**src/rtl/qsys_li_pkg.sv**
```systemverilog
// qsys_li_pkg
//   Shared helpers for the latency-insensitive Qsys channel blocks.
//   min_sink_depth(stages) : smallest sink FIFO depth that sustains one beat
//                            per cycle across a link with `stages` register
//                            stages in each direction.
//   cnt_w(depth)           : width of an occupancy counter that can hold
//                            0..depth inclusive.
package qsys_li_pkg;

  function automatic int min_sink_depth(input int stages);
    return 2 * stages + 1;
  endfunction

  function automatic int cnt_w(input int depth);
    return $clog2(depth + 1);
  endfunction

endpackage

```
**src/rtl/qsys_pipeline_sink_if.sv**
```systemverilog
// qsys_pipeline_sink_if
//   One valid/ready channel: data, valid, ready.
//   Handshake: the master drives data/valid, the slave drives ready. A beat
//   transfers on a rising clock edge where valid and ready are both 1. On the
//   pipelined link side of the sink, ready is a credit that reaches the
//   source several cycles late. The source decides on that delayed view, so
//   valid may be seen without ready in the same cycle. On the pearl side the
//   handshake is the plain zero-latency form.
//   Modports:
//     master : output data, valid; input ready
//     slave  : input data, valid; output ready
interface qsys_pipeline_sink_if #(
  parameter int DATA_WIDTH = 32
);
  logic [DATA_WIDTH-1:0] data;
  logic                  valid;
  logic                  ready;

  modport master (output data, output valid, input ready);
  modport slave  (input data, input valid, output ready);
endinterface

```
**src/rtl/qsys_li_fifo_mem.sv**
```systemverilog
// qsys_li_fifo_mem
//   DEPTH x DATA_WIDTH register array with one synchronous write port and one
//   asynchronous (show-ahead) read port. The pointers are owned by the parent.
//   Ports:
//     clock : write clock
//     we    : write enable
//     waddr : write index, must be < DEPTH when we=1
//     wdata : write data
//     raddr : read index
//     rdata : mem[raddr], combinational
module qsys_li_fifo_mem #(
  parameter int DATA_WIDTH = 32,
  parameter int DEPTH      = 6,
  parameter int AW         = 3
) (
  input  logic                  clock,
  input  logic                  we,
  input  logic [AW-1:0]         waddr,
  input  logic [DATA_WIDTH-1:0] wdata,
  input  logic [AW-1:0]         raddr,
  output logic [DATA_WIDTH-1:0] rdata
);

  // Payload storage carries no reset; its contents only matter while the
  // parent reports the entry as occupied.
  logic [DATA_WIDTH-1:0] mem [DEPTH];

  always_ff @(posedge clock) begin
    if (we) begin
      mem[waddr] <= wdata;
    end
  end

  assign rdata = mem[raddr];

endmodule

```
**src/rtl/qsys_pipeline_sink.sv**
```systemverilog
// qsys_pipeline_sink
//   Consumer end of a latency-insensitive link. The forward (data/valid) path
//   and the backward (ready) path each pass through PIPE_STAGES register
//   stages. A beat that arrives now was launched against the ready value of
//   RT = 2*PIPE_STAGES cycles ago. The block remembers those RT ready values
//   in `hist`. It only grants a new credit when the FIFO has room for every
//   beat that may still be in flight.
//   Ports:
//     clock, reset : clock, asynchronous active-high reset
//     link         : slave side of the pipelined link (data/valid in, ready out)
//     pearl        : master side towards the pearl (show-ahead FIFO head)
//     o_count      : current FIFO occupancy
//     o_proto_err  : sticky flag, set when a beat arrives without a credit
//   The interface instances must be built with DATA_WIDTH matching this block.
module qsys_pipeline_sink
  import qsys_li_pkg::*;
#(
  parameter int DATA_WIDTH  = 32,
  parameter int PIPE_STAGES = 2,
  parameter int DEPTH       = 6
) (
  input  logic                     clock,
  input  logic                     reset,
  qsys_pipeline_sink_if.slave      link,
  qsys_pipeline_sink_if.master     pearl,
  output logic [cnt_w(DEPTH)-1:0]  o_count,
  output logic                     o_proto_err
);

  localparam int RT = 2 * PIPE_STAGES;
  localparam int CW = cnt_w(DEPTH);
  localparam int PW = (DEPTH > 1) ? $clog2(DEPTH) : 1;
  // Wide enough for count + popcount(hist) even if the bound were violated.
  localparam int OW = $clog2(DEPTH + RT + 1);

  if (DEPTH < 1) begin : g_bad_depth
    $error("qsys_pipeline_sink: DEPTH must be >= 1");
  end
  if (PIPE_STAGES < 1) begin : g_bad_stages
    $error("qsys_pipeline_sink: PIPE_STAGES must be >= 1");
  end

  logic [RT-1:0] hist;        // hist[0] = ready last cycle, hist[RT-1] = RT ago
  logic [CW-1:0] count;
  logic [PW-1:0] wr_ptr;
  logic [PW-1:0] rd_ptr;
  logic          proto_err;

  logic [OW-1:0] hist_pop;
  logic [OW-1:0] outstanding;
  logic          credit_ok;
  logic          push;
  logic          pop;
  logic          bad_arrival;

  function automatic logic [PW-1:0] ptr_inc(input logic [PW-1:0] p);
    // DEPTH need not be a power of two, so wrap explicitly.
    return (p == PW'(DEPTH - 1)) ? '0 : p + PW'(1);
  endfunction

  // Each set bit in hist is a credit already granted whose beat may still be
  // in flight.
  always_comb begin
    hist_pop = '0;
    for (int i = 0; i < RT; i++) begin
      hist_pop = hist_pop + OW'(hist[i]);
    end
  end

  assign outstanding = OW'(count) + hist_pop;
  // Driven only from registers; the link's ready loop stays free of
  // combinational paths from i_valid / i_ready.
  assign credit_ok   = outstanding < OW'(DEPTH);

  // A beat is legal only if the credit it was launched against is the one now
  // leaving the history.
  assign push        = link.valid &&  hist[RT-1];
  assign bad_arrival = link.valid && !hist[RT-1];

  assign pearl.valid = (count != '0);
  assign pop         = pearl.valid && pearl.ready;

  assign link.ready  = credit_ok;
  assign o_count     = count;
  assign o_proto_err = proto_err;

  always_ff @(posedge clock or posedge reset) begin
    if (reset) begin
      hist      <= '0;
      count     <= '0;
      wr_ptr    <= '0;
      rd_ptr    <= '0;
      proto_err <= 1'b0;
    end else begin
      hist <= {hist[RT-2:0], credit_ok};
      if (push) begin
        wr_ptr <= ptr_inc(wr_ptr);
      end
      if (pop) begin
        rd_ptr <= ptr_inc(rd_ptr);
      end
      case ({push, pop})
        2'b10:   count <= count + CW'(1);
        2'b01:   count <= count - CW'(1);
        default: count <= count;
      endcase
      if (bad_arrival) begin
        proto_err <= 1'b1;
      end
    end
  end

  // Push into an empty FIFO writes the entry rd_ptr points at, but pop is
  // impossible while empty, so the new head shows up on rdata next cycle.
  qsys_li_fifo_mem #(
    .DATA_WIDTH (DATA_WIDTH),
    .DEPTH      (DEPTH),
    .AW         (PW)
  ) u_mem (
    .clock (clock),
    .we    (push),
    .waddr (wr_ptr),
    .wdata (link.data),
    .raddr (rd_ptr),
    .rdata (pearl.data)
  );

endmodule

```
**src/flat_wrapper.sv**
```systemverilog
// flat-port wrapper written by rule: the top's interface ports become plain ports
module qsys_pipeline_sink_flat import qsys_li_pkg::*;
#(
  parameter int DATA_WIDTH  = 32,
  parameter int PIPE_STAGES = 2,
  parameter int DEPTH       = 6
)
  (clock, reset, o_count, o_proto_err, link_data, link_valid, link_ready, pearl_data, pearl_valid, pearl_ready);
  qsys_pipeline_sink_if #(.DATA_WIDTH(DATA_WIDTH)) link_i ();
  qsys_pipeline_sink_if #(.DATA_WIDTH(DATA_WIDTH)) pearl_i ();
  input  logic clock;
  input  logic reset;
  output logic [cnt_w(DEPTH)-1:0] o_count;
  output logic o_proto_err;
  input wire logic [$bits(link_i.data)-1:0] link_data;
  input wire logic [$bits(link_i.valid)-1:0] link_valid;
  output wire logic [$bits(link_i.ready)-1:0] link_ready;
  output wire logic [$bits(pearl_i.data)-1:0] pearl_data;
  output wire logic [$bits(pearl_i.valid)-1:0] pearl_valid;
  input wire logic [$bits(pearl_i.ready)-1:0] pearl_ready;
  assign link_i.data = link_data;
  assign link_i.valid = link_valid;
  assign link_ready = link_i.ready;
  assign pearl_data = pearl_i.data;
  assign pearl_valid = pearl_i.valid;
  assign pearl_i.ready = pearl_ready;
  qsys_pipeline_sink #(.DATA_WIDTH(DATA_WIDTH), .PIPE_STAGES(PIPE_STAGES), .DEPTH(DEPTH)) u_core (.clock(clock), .reset(reset), .link(link_i), .pearl(pearl_i), .o_count(o_count), .o_proto_err(o_proto_err));
endmodule
```
**config.mk**
```make
export PLATFORM = asap7
export DESIGN_NAME = qsys_pipeline_sink_flat
export DESIGN_NICKNAME = d
export VERILOG_FILES = /design/src/rtl/qsys_li_pkg.sv /design/src/rtl/qsys_pipeline_sink_if.sv /design/src/rtl/qsys_li_fifo_mem.sv /design/src/rtl/qsys_pipeline_sink.sv /design/src/flat_wrapper.sv
export SDC_FILE = /design/constraint.sdc
export NUM_CORES = 1
export LEC_CHECK = 0
export BUFFER_PORTS_ARGS = -buffer_cell BUFx2_ASAP7_75t_R
export CORE_ASPECT_RATIO = 0.5
export CORE_MARGIN = 1
export CORE_UTILIZATION = 50
export CORNER = TC
export CTS_CLUSTER_DIAMETER = 5
export CTS_CLUSTER_SIZE = 24
export DETAILED_ROUTE_END_ITERATION = 10
export MAX_ROUTING_LAYER = M5
export PLACE_DENSITY_LB_ADDON = 0.05
export SYNTH_ARGS = -nofsm -noshare
export SYNTH_HDL_FRONTEND = slang
export SYNTH_SLANG_ARGS = --single-unit
```
**constraint.sdc**
```tcl
# times in ps, capacitances in fF
create_clock -name clock -period 236 [get_ports clock]
set_input_delay 47.2 -clock clock [delete_from_list [all_inputs] [get_ports clock]]
set_output_delay 47.2 -clock clock [all_outputs]
set_load 5 [all_outputs]
```
# Word-level counts from Yosys, hierarchy flattened
# Memories as Yosys holds them, arrays and structs flattened.
# Cells that the tools add are included.
# word_totals
regBits	14
mem_bits_rw	192
inputBits	36
memories	1
# op_classes
add_sub_neg	8
magnitude_cmp	1
n_eq_ne	4
mux	5
n_reduce_logical	6
# mem_list
memory	words	word_bits	rd	rd_ports_with_merged_regs	wr	line	text
u_core.u_mem.mem	6	32	1	0	1	qsys_li_fifo_mem.sv:26	logic [DATA_WIDTH-1:0] mem [DEPTH];
# op_table
cell	n
adder 3 x 1 -> 3 bit (second input constant)	3
adder 4 x 1 -> 4 bit	2
== test 3 bit (second input constant)	2
2-to-1 mux 3 bit	2
case mux 3 bit (2 select lines)	1
adder 3 x 4 -> 4 bit	1
less-than comparator 4 x 3 -> 1 bit (second input constant)	1
logical AND 1 bit	3
nonzero test 3 bit	1
subtractor 3 x 1 -> 3 bit (second input constant)	1
adder 1 x 1 -> 2 bit	1
== test 2 x 1 -> 1 bit (second input constant)	1
== test 2 bit (second input constant)	1
2-to-1 mux 1 bit	2
nonzero test 2 bit	1
logical NOT 1 bit	1

# Logic depth before layout (Yosys ltp)
# Gate-level depths: netlist of run 1.
# depth
word_depth	5
ltp_mapped	7
ltp_nobuf	5

# Modules after synthesis
# Synthesis of run 1 repeated with hierarchy kept, for this count alone.
# unflattened
hier_cells	1189
area_unflattened_um2	150.043
# by_module_without_submodules
module	n_inst	cells_each	area_each_um2	seq_area_each_um2
qsys_li_fifo_mem	1	1124	139.910	55.987
qsys_pipeline_sink	1	65	10.133	5.307

# Worst setup path before layout of run 1
# No wires, ideal clock.
# synth_path
kind	reg-to-output
startpoint	register u_core.rd_ptr[1]
endpoint	output pearl_data[17]
t_arrival_ps	216.9
required_time_ps	188.8
setup_slack_ps	-28.1
path_stages_with_launch	7
path_buffers	3
path_cell_list	DFFASRHQNx1 BUFx3 BUFx6f BUFx3 OA211x2 AO21x1 AO21x1
# synth_via
elab_chain_len	1
# synth_lines
item	line	text
start: declaration	qsys_pipeline_sink.sv:46	logic [PW-1:0] rd_ptr;
start signal: assignment	qsys_pipeline_sink.sv:100	rd_ptr <= ptr_inc(rd_ptr);
memory (6 x 32 bit)	--	
end: declaration	flat_wrapper.sv:18	output wire logic [$bits(pearl_i.data)-1:0] pearl_data;
# No other way between the ends.

# Worst setup path after layout of run 1
# layout_path
startpoint	register u_core.rd_ptr[0]
endpoint	output pearl_data[18]
# The elaborated chain is that of the path after synthesis.

==> results.sh, run 1 <==
export IMPL_status="finished with violations"
export IMPL_violations="negative setup slack"
export IMPL_cts_buffer_depth=3
export IMPL_pwr_share_seq_pct=34.3
export IMPL_start_util_pct=51.1
export IMPL_post_route_period_util_pct=160
export IMPL_fin_skew_ps=7.65
export IMPL_syn_inst=1049
export IMPL_p_sw_share_pct=34.7
export IMPL_core_sq_um=274
export IMPL_drt_initial_drc_count=165
export IMPL_rsz0062_at_grt="true"
export IMPL_wl_per_cell_um=2.28
export IMPL_slew_viol_final=0
export IMPL_placed_cells=1200
export IMPL_arrival_ps=331
export IMPL_post_route_util_pct=61.7
export IMPL_synth_main_ff_cell="DFFHQNx1"
export IMPL_cp_slowest_stage_delay_ps=74
export IMPL_synth_seq_cells=206
export IMPL_clkPwrFrac_pct=15.2
export IMPL_final_area_sq_um=169
export IMPL_wl_m2_um=1390
export IMPL_num_vias=9613
export IMPL_final_nets=1256
export IMPL_ios=74
export IMPL_cp_start_kind="flop"
export IMPL_relSlewSlack_pct=59.7
export IMPL_critPathMaxFanout=17
export IMPL_vdd_drop_max_v=0.0168
export IMPL_wl_m4_um=251
export IMPL_m3_length_um=1290
export IMPL_top_layer="M5"
export IMPL_dpl_cell_area_sq_um=147
export IMPL_holdWs_ps=6.28
export IMPL_hp_class="input pin to asynchronous set/reset pin"
export IMPL_dp_hpwl_um=1690
export IMPL_path_cells="BUFx6f, BUFx6f, NAND2x1, OA211x2, AO21x2, BUFx2"
export IMPL_synth_area_per_cell_sq_um=0.134
export IMPL_antenna_left=0
export IMPL_worst_pin_slew_ps=129
export IMPL_p_comb_share_pct=50.5
export IMPL_report_final_hold_viol_count=0
export IMPL_clk_pin_slew_worst_paths_ps=14
export IMPL_intPower_mw=4.68
export IMPL_cp_common_cell="BUFx6f"
export IMPL_fill_cells=1406
export IMPL_fp_row_count=43
export IMPL_cts_sinks=206
export IMPL_setup_ws_ps=-142
export IMPL_ys_types=29
export IMPL_cts_tree="done"
export IMPL_power_total_mw=7.16
export IMPL_cts_root_buffer="BUFx8"
export IMPL_dieArea_sq_um=355
export IMPL_yosysWarnings=1
export IMPL_ys_seq_area_share_pct=43.8
export IMPL_p_leak_nw=161
export IMPL_critPathSlowestCell="DFFASRHQNx1"
export IMPL_layout_drive_gt1_share_pct=38.5
export IMPL_grt_pass1_wl_um=4640
export IMPL_grt_usage_pct=13.2
export IMPL_power_switching_mw=2.48
export IMPL_drcViolationCount=0
export IMPL_maxCapViolCount=0
export IMPL_period_needed_ps=378
export IMPL_fmax_ghz=2.64
export IMPL_required_ps=189
export IMPL_diodes=0
export IMPL_drtPass1Iterations=3
export IMPL_die_width_um=25.7
export IMPL_io_buffers=73
export IMPL_endpoint_kind="output port"
export IMPL_tns_ps=-5801
export IMPL_place_congestion=0.567
export IMPL_worstSetupPathType="flop to output port"
export IMPL_numCtsBuffers=19
export IMPL_routed_wl_um=3010
export IMPL_die_h_um=13.8
export IMPL_synth_async_sr_flop_share_pct=6.80
export IMPL_setup_violations=174
export IMPL_stdcell_count=1318
export IMPL_syn_area_sq_um=140
export IMPL_grt_start_max_net_pins=35
export IMPL_place_ws_ps=-51.9
export IMPL_grt_ovfl_total=0
export IMPL_viasPerCell=7.29
export IMPL_areaGrowthSynthToFinish_pct=20.8
export IMPL_ctsHtreeMaxLevel=1
export IMPL_grt_pass1_vias=8906
export IMPL_clkLatencyLatePin_ps=86
export IMPL_power_density_nw_per_um2=42300
[critical path, delay by kind of cell (launching register included)]
kind                   cells  cell delay (ps)
AND/OR/NAND/NOR            1               12
buffers and inverters      3               89
AO/OA/AOI/OAI              2               61
flip-flops                 1               74
[synth_stat cells (all sizes together) (4+ instances only)]
| cell type | number | area share, % |
|---|---|---|
| NOR2 | 192 | 12 |
| BUF | 79 | 7.3 |
| OA211 | 66 | 5.5 |
| INV | 84 | 2.7 |
| NAND2 | 66 | 4.1 |
| OR2 | 32 | 2.0 |
| AND3 | 5 | 0.31 |
| AND5 | 4 | 0.83 |
| XNOR2 | 6 | 0.69 |
| DFFASRHQN | 14 | 3.8 |
| OAI21 | 33 | 2.7 |
| AO21 | 263 | 17 |
| DFFHQN | 192 | 40 |
[power by group through the flow]
stage	logic (mW)	clock network, mW	registers (mW)
2_1_floorplan	2.73	0	2.46
3_3_place_gp	3.19	0	2.49
3_5_place_dp	3.20	0	2.49
4_1_cts	3.55	1.10	2.45
5_1_grt	3.78	1.13	2.49
6_report	3.62	1.09	2.46
[final timing paths]
path | from | endpoint | slack, ps | cells after the start
setup / recovery | u_core.rd_ptr[0] | pearl_data[18] | -142 | 6
hold / removal | reset | u_core.hist[1] | 6 | 3
setup reg to reg | u_core.hist[3] | u_core.u_mem.mem[4][19] | -21 | 8
hold reg to reg | u_core.o_proto_err | u_core.o_proto_err | 69 | 2
max in group asynchronous | reset | u_core.rd_ptr[1] | 197 | 3
min in group clock | link_data[29] | u_core.u_mem.mem[0][29] | 9 | 3
[layer usage]
metal,GRT usage [%],up-vias
M1,-,3787
M4,2.10,80
M6,-,0
M5,1.75,0
M7,-,-
M2,27.4,5261
M3,18.2,485
[cells in the final DEF (no fill, tap or decap), drive strengths merged]
cell       netlist  final
OA211           66     66
OR2             32     32
CKINVDC          0      2
MAJ              1      1
DFFHQN         192    192
DFFASRHQN       14     14
AND3             5      5
AND2             1      1
XNOR2            6      6
OR4              2      2
TIEHI            1     14
OAI21           33     33
OA21             1      1
OR5              2      2
AO221            1      1
BUF             79    240
NOR2           192    192
NAND2           66     66
AND5             4      4
AO21           263    263
AND4             2      2
INV             84     91
OR3              2      2
[layout make-up]
type / instances / area [sq um] / area share, %
clock inverters: 9 / 1.50 / 0.888
inverters: 84 / 3.94 / 2.33
repair buffers: 216 / 26.8 / 15.8
tie cells: 14 / 0.612 / 0.362
flip-flops and latches: 206 / 61.3 / 36.2
multi-input cells: 679 / 65.7 / 38.9
well taps: 86 / 2.51 / 1.48
clock buffers: 24 / 6.78 / 4.01
[logic make-up (layout without fill, tap and decap cells)]
group / count (synthesis) / count (layout) / synth area share [%]
XOR/XNOR: 6 / 6 / 0.687
AO/OA/AOI/OAI: 364 / 364 / 25.5
other: 1 / 14 / 0.0312
AND/OR/NAND/NOR: 308 / 308 / 20.0
adder cells (fa/ha/maj): 1 / 1 / 0.0937
flip-flops: 206 / 206 / 43.8
buffers and inverters: 163 / 333 / 9.97
[sequential cells by signal, summed over array words and instances (netlist names)]
signal and flops:
u_core.u_mem.mem 192, u_core.wr_ptr 3, u_core.hist 4, u_core.o_proto_err 1, u_core.rd_ptr 3, u_core.o_count 3
[what timing repair did]
action,in CTS,in global routing
hold buffers,34,0
setup buffers,24,10
endpoints found under the setup margin,134,230
cloned,16,3
gates resized for setup,114,36
pin swaps,10,6
endpoints found under the hold margin,206,0
Note: power is estimated with default switching activity, not from simulation.
==> run 2: changes to the inputs <==
==> constraint.sdc (replaced) <==
# times in ps, capacitances in fF
create_clock -name clock -period 343 [get_ports clock]
set_input_delay 68.6 -clock clock [delete_from_list [all_inputs] [get_ports clock]]
set_output_delay 68.6 -clock clock [all_outputs]
set_load 5 [all_outputs]
==> results.sh, run 2 (same netlist as run 1, synthesis figures left out) <==
export IMPL_status="finished with violations"
export IMPL_violations="negative setup slack"
export IMPL_cts_sinks=206
export IMPL_r2r_end="u_core.u_mem.mem[4][20]"
export IMPL_wl_per_cell_um=2.24
export IMPL_maxCapViolCount=0
export IMPL_cts_tree="done"
export IMPL_fmax_ghz=2.51
export IMPL_post_route_period_util_pct=116
export IMPL_worstSetupPathType="flop to output port"
export IMPL_regToRegStartpoint="u_core.hist[3]"
export IMPL_layout_drive_gt1_share_pct=30.7
export IMPL_hold_path_cell_count=2
export IMPL_cts_root_buffer="BUFx8"
export IMPL_diodes=0
export IMPL_final_nets=1167
export IMPL_r2r_slack_ps=10
export IMPL_grt_pass1_vias=8213
export IMPL_dieArea_sq_um=355
export IMPL_vdd_drop_max_v=0.0104
export IMPL_tns_ps=-1685
export IMPL_final_common_cell="AO21x1"
export IMPL_die_width_um=25.7
export IMPL_final_area_sq_um=155
export IMPL_grt_usage_pct=11.1
export IMPL_p_leak_nw=129
export IMPL_required_ps=274
export IMPL_power_density_nw_per_um2=30100
export IMPL_hold_buffers=0
export IMPL_placed_cells=1168
export IMPL_top_register="u_core.u_mem.mem"
export IMPL_most_common_layout_cells="AO21x1, DFFHQNx1, NOR2x1"
export IMPL_drtPass1Iterations=3
export IMPL_critPathMaxFanout=7
export IMPL_setup_ws_ps=-55.6
export IMPL_power_total_mw=4.68
export IMPL_place_ws_ps=24.1
export IMPL_place_congestion=0.565
export IMPL_fp_row_count=43
export IMPL_routed_wl_um=2750
export IMPL_clk_pin_slew_worst_paths_ps=15
export IMPL_grt_start_max_net_pins=79
export IMPL_die_h_um=13.8
export IMPL_drt_initial_drc_count=196
export IMPL_report_final_hold_viol_count=0
export IMPL_endpoint_kind="output port"
export IMPL_grt_ovfl_total=0
export IMPL_ios=74
export IMPL_largest_reg_flops=192
export IMPL_io_buffers=73
export IMPL_drcViolationCount=0
export IMPL_areaGrowthSynthToFinish_pct=10.9
export IMPL_period_needed_ps=399
export IMPL_antenna_left=0
export IMPL_core_sq_um=274
export IMPL_stdcell_count=1227
export IMPL_start_util_pct=51.1
export IMPL_num_vias=9032
export IMPL_fin_skew_ps=9.08
export IMPL_dp_hpwl_um=1530
export IMPL_grt_pass1_wl_um=4010
export IMPL_worst_pin_slew_ps=219
export IMPL_dpl_cell_area_sq_um=142
export IMPL_ctsHtreeMaxLevel=1
export IMPL_arrival_ps=330
export IMPL_rsz0062_at_grt="true"
export IMPL_setup_violations=33
export IMPL_reg2regPathDepth=7
export IMPL_holdPathEnd="u_core.u_mem.mem[0][28]"
export IMPL_viasPerCell=7.36
export IMPL_relSlewSlack_pct=31.5
export IMPL_cp_start_kind="flop"
export IMPL_hp_class="input pin to flop"
export IMPL_slew_viol_final=0
export IMPL_cts_buffer_depth=3
export IMPL_reg_top3="u_core.u_mem.mem x192, u_core.hist x4"
export IMPL_hold_start="link_data[28]"
export IMPL_numCtsBuffers=17
export IMPL_clkLatencyLatePin_ps=87
==> run 2: cell types whose count changed in the layout (fill, tap and decap cells not counted), moves of 6 or more <==
cell,change
AO21x1,+32
BUFx3,+18
BUFx12f,-10
AO21x2,-32
BUFx6f,-56
NAND2x1,-9
BUFx2,-44
NAND2x2,+9
BUFx16f,-6
==> run 2: power by group <==
group | internal, mW | total [mW] | switching [mW]
clock network | 0.362 | 0.670 | 0.308
registers | 1.40 | 1.70 | 0.300
logic | 1.24 | 2.31 | 1.08
==> run 2: worst max-delay path by stage <==
stage                           endpoint  cells past startpoint  slack [ps]        startpoint
final                      pearl_data[2]                      8         -56  u_core.rd_ptr[1]
after global placement     pearl_data[4]                      7          28  u_core.rd_ptr[1]
after global routing       pearl_data[2]                      8         -67  u_core.rd_ptr[1]
after CTS                 pearl_data[27]                      7         -61  u_core.rd_ptr[1]
after detailed placement   pearl_data[4]                      7          24  u_core.rd_ptr[1]
after floorplan           pearl_data[17]                      6          58  u_core.rd_ptr[1]
==> run 2: repair_timing <==
item                                    4_1_cts  5_1_grt
pin swaps                                     2       13
hold endpoints to repair                      0        0
setup buffers                                 6       11
gates resized for setup                      33       49
endpoints found under the setup margin       33       33
cloned                                        0       13
==> run 2: per-stage QoR <==
| step | utilization [%] | hold slack, ps |
|---|---|---|
| final | 56.7 | 11.1 |
| after global routing | 56.7 | 6.61 |
| after CTS | 55.0 | 8.92 |
| after detailed placement | 51.7 | 63.8 |
| after global placement | 51.7 | 62.4 |
| after floorplan | - | 59.5 |
==> run 2: critical path: stages (launching register included) <==
cell and delay, ps:
DFFASRHQNx1 58, BUFx6f 25, BUFx12f 21, BUFx4f 24, NAND2x1 10, OA211x2 35
AO21x1 23, AO21x1 20, BUFx3 24
==> run 2: layer usage <==
layer / vias to the layer above / global-route usage, % / wire length (um)
M7: - / - / 0
M6: 0 / - / 0
M5: 0 / 1.56 / 67
M4: 72 / 2.04 / 202
M3: 395 / 16.1 / 1180
M2: 4958 / 21.8 / 1300
M1: 3607 / - / -
==> run 2: cell type report <==
class                   count  area (sq um)
clock inverters            11          2.13
tie cells                  14         0.612
flip-flops and latches    206          61.3
repair buffers            129          14.2
multi-input cells         679          65.3
inverters                  84          3.88
well taps                  86          2.51
clock buffers              18          5.45
fillers                  1424           119
==> run 3: changes to the inputs <==
--- a/config.mk
+++ b/config.mk
@@ -6,6 +6,7 @@
 export NUM_CORES = 1
 export LEC_CHECK = 0
 export BUFFER_PORTS_ARGS = -buffer_cell BUFx2_ASAP7_75t_R
+export CAP_MARGIN = 10
 export CORE_ASPECT_RATIO = 0.5
 export CORE_MARGIN = 1
 export CORE_UTILIZATION = 50
@@ -15,6 +16,7 @@
 export DETAILED_ROUTE_END_ITERATION = 10
 export MAX_ROUTING_LAYER = M5
 export PLACE_DENSITY_LB_ADDON = 0.05
+export RECOVER_POWER = 100
 export SYNTH_ARGS = -nofsm -noshare
 export SYNTH_HDL_FRONTEND = slang
 export SYNTH_SLANG_ARGS = --single-unit
==> results.sh, run 3 (same netlist as run 1, synthesis figures left out) <==
export IMPL_status="finished with violations"
export IMPL_violations="negative setup slack"
export IMPL_fmax_ghz=2.50
export IMPL_reg_top3="u_core.u_mem.mem x192, u_core.hist x4"
export IMPL_cts_root_buffer="BUFx8"
export IMPL_vdd_drop_max_v=0.0104
export IMPL_r2r_end="u_core.u_mem.mem[0][7]"
export IMPL_holdWs_ps=10.2
export IMPL_cp_slowest_stage_delay_ps=59
export IMPL_ctsHtreeMaxLevel=1
export IMPL_dpl_cell_area_sq_um=142
export IMPL_period_needed_ps=400
export IMPL_p_comb_share_pct=49.2
export IMPL_hold_path_cell_count=2
export IMPL_antenna_left=0
export IMPL_grt_start_max_net_pins=79
export IMPL_endpoint_kind="output port"
export IMPL_final_nets=1167
export IMPL_start_util_pct=51.1
export IMPL_cp_start_kind="flop"
export IMPL_grt_pass1_wl_um=4010
export IMPL_grt_pass1_vias=8213
export IMPL_report_final_hold_viol_count=0
export IMPL_rsz0062_at_grt="true"
export IMPL_stdcell_count=1227
export IMPL_p_sw_share_pct=36.0
export IMPL_largest_reg_flops=192
export IMPL_power_density_nw_per_um2=30200
export IMPL_p_leak_nw=127
export IMPL_relSlewSlack_pct=40.2
export IMPL_fin_skew_ps=9.44
export IMPL_ios=74
export IMPL_numCtsBuffers=17
export IMPL_num_vias=9055
export IMPL_intPower_mw=2.99
export IMPL_place_ws_ps=24.1
export IMPL_power_switching_mw=1.68
export IMPL_most_common_layout_cells="AO21x1, DFFHQNx1, NOR2x1"
export IMPL_slew_viol_final=0
export IMPL_cts_tree="done"
export IMPL_drt_initial_drc_count=195
export IMPL_drtPass1Iterations=4
export IMPL_critPathMaxFanout=7
export IMPL_routed_wl_um=2750
export IMPL_holdPathEnd="u_core.u_mem.mem[0][28]"
export IMPL_cts_sinks=206
export IMPL_power_total_mw=4.67
export IMPL_fill_cells=1434
export IMPL_clk_pin_slew_worst_paths_ps=16
export IMPL_post_route_period_util_pct=117
export IMPL_grt_ovfl_total=0
export IMPL_placed_cells=1168
export IMPL_required_ps=274
export IMPL_final_common_cell="AO21x1"
export IMPL_reg2regPathDepth=7
export IMPL_regToRegStartpoint="u_core.hist[3]"
export IMPL_dieArea_sq_um=355
export IMPL_cts_buffer_depth=3
export IMPL_hp_class="input pin to flop"
export IMPL_layout_drive_gt1_share_pct=30.4
export IMPL_worstSetupPathType="flop to output port"
export IMPL_tns_ps=-2105
export IMPL_clkLatencyLatePin_ps=87
export IMPL_arrival_ps=331
export IMPL_diodes=0
export IMPL_wl_per_cell_um=2.24
export IMPL_grt_usage_pct=11.1
export IMPL_setup_violations=93
export IMPL_fp_row_count=43
export IMPL_die_width_um=25.7
export IMPL_dp_hpwl_um=1530
export IMPL_place_congestion=0.565
export IMPL_pwr_share_seq_pct=36.4
export IMPL_viasPerCell=7.38
export IMPL_io_buffers=73
export IMPL_final_area_sq_um=155
export IMPL_post_route_util_pct=56.4
export IMPL_critPathSlowestCell="DFFASRHQNx1"
export IMPL_worst_pin_slew_ps=191
export IMPL_core_sq_um=274
export IMPL_die_h_um=13.8
export IMPL_r2r_slack_ps=-18
export IMPL_setup_ws_ps=-57.0
export IMPL_hold_start="link_data[28]"
export IMPL_drcViolationCount=0
export IMPL_top_register="u_core.u_mem.mem"
export IMPL_path_cells="BUFx6f, BUFx12f, BUFx4f, NAND2x1, OA211x2, AO21x1, AO21x1, BUFx3"
export IMPL_clkPwrFrac_pct=14.4
export IMPL_cp_common_cell="AO21x1"
export IMPL_areaGrowthSynthToFinish_pct=10.4
export IMPL_maxCapViolCount=0
run 3: repair_timing:
| action | CTS | global route |
|---|---|---|
| cloned | 0 | 13 |
| setup buffers | 6 | 11 |
| hold buffers | 0 | 0 |
| pin swaps | 2 | 13 |
| setup endpoints to repair | 33 | 33 |
| resized for setup | 33 | 49 |
run 3: how the worst max path moves through the flow:
stage	startpoint	to	slack [ps]	depth (start not counted)
final	u_core.rd_ptr[1]	pearl_data[2]	-57	8
after global routing	u_core.rd_ptr[1]	pearl_data[2]	-67	8
after CTS	u_core.rd_ptr[1]	pearl_data[27]	-61	7
after detailed placement	u_core.rd_ptr[1]	pearl_data[4]	24	7
after global placement	u_core.rd_ptr[1]	pearl_data[4]	28	7
after floorplan	u_core.rd_ptr[1]	pearl_data[17]	58	6
run 3: final cells by class:
cell class | instances | area [sq um] | share of cell area [%]
multi-input cells | 679 | 65.1 | 42.1
flip-flops and latches | 206 | 61.3 | 39.6
repair buffers | 129 | 13.7 | 8.85
clock buffers | 18 | 5.45 | 3.53
inverters | 84 | 3.82 | 2.47
well taps | 86 | 2.51 | 1.62
clock inverters | 11 | 2.13 | 1.38
tie cells | 14 | 0.612 | 0.396
run 3: per-layer routing:
metal	routed length (um)	track usage [%]	share of wire, %	vias to the layer above
M1	-	-	-	3607
M2	1310	21.8	48	5005
M3	1170	16.1	43	371
M4	201	2.04	7.3	72
M5	68	1.56	2.5	0
M6	0	-	0	0
M7	0	-	0	-
run 3: power groups by stage:
stage	sequential, mW	clock [mW]	combinational [mW]
after detailed placement	1.73	0	2.05
after floorplan	1.69	0	1.83
final	1.70	0.671	2.30
after global routing	1.72	0.699	2.41
after global placement	1.73	0	2.04
after CTS	1.70	0.677	2.14
run 3: critical path, delay by kind of cell (launching register included):
kind            cells  cell delay (ps)
compound gates      3               78
buf+inv             4               94
flops               1               59
simple gates        1               10
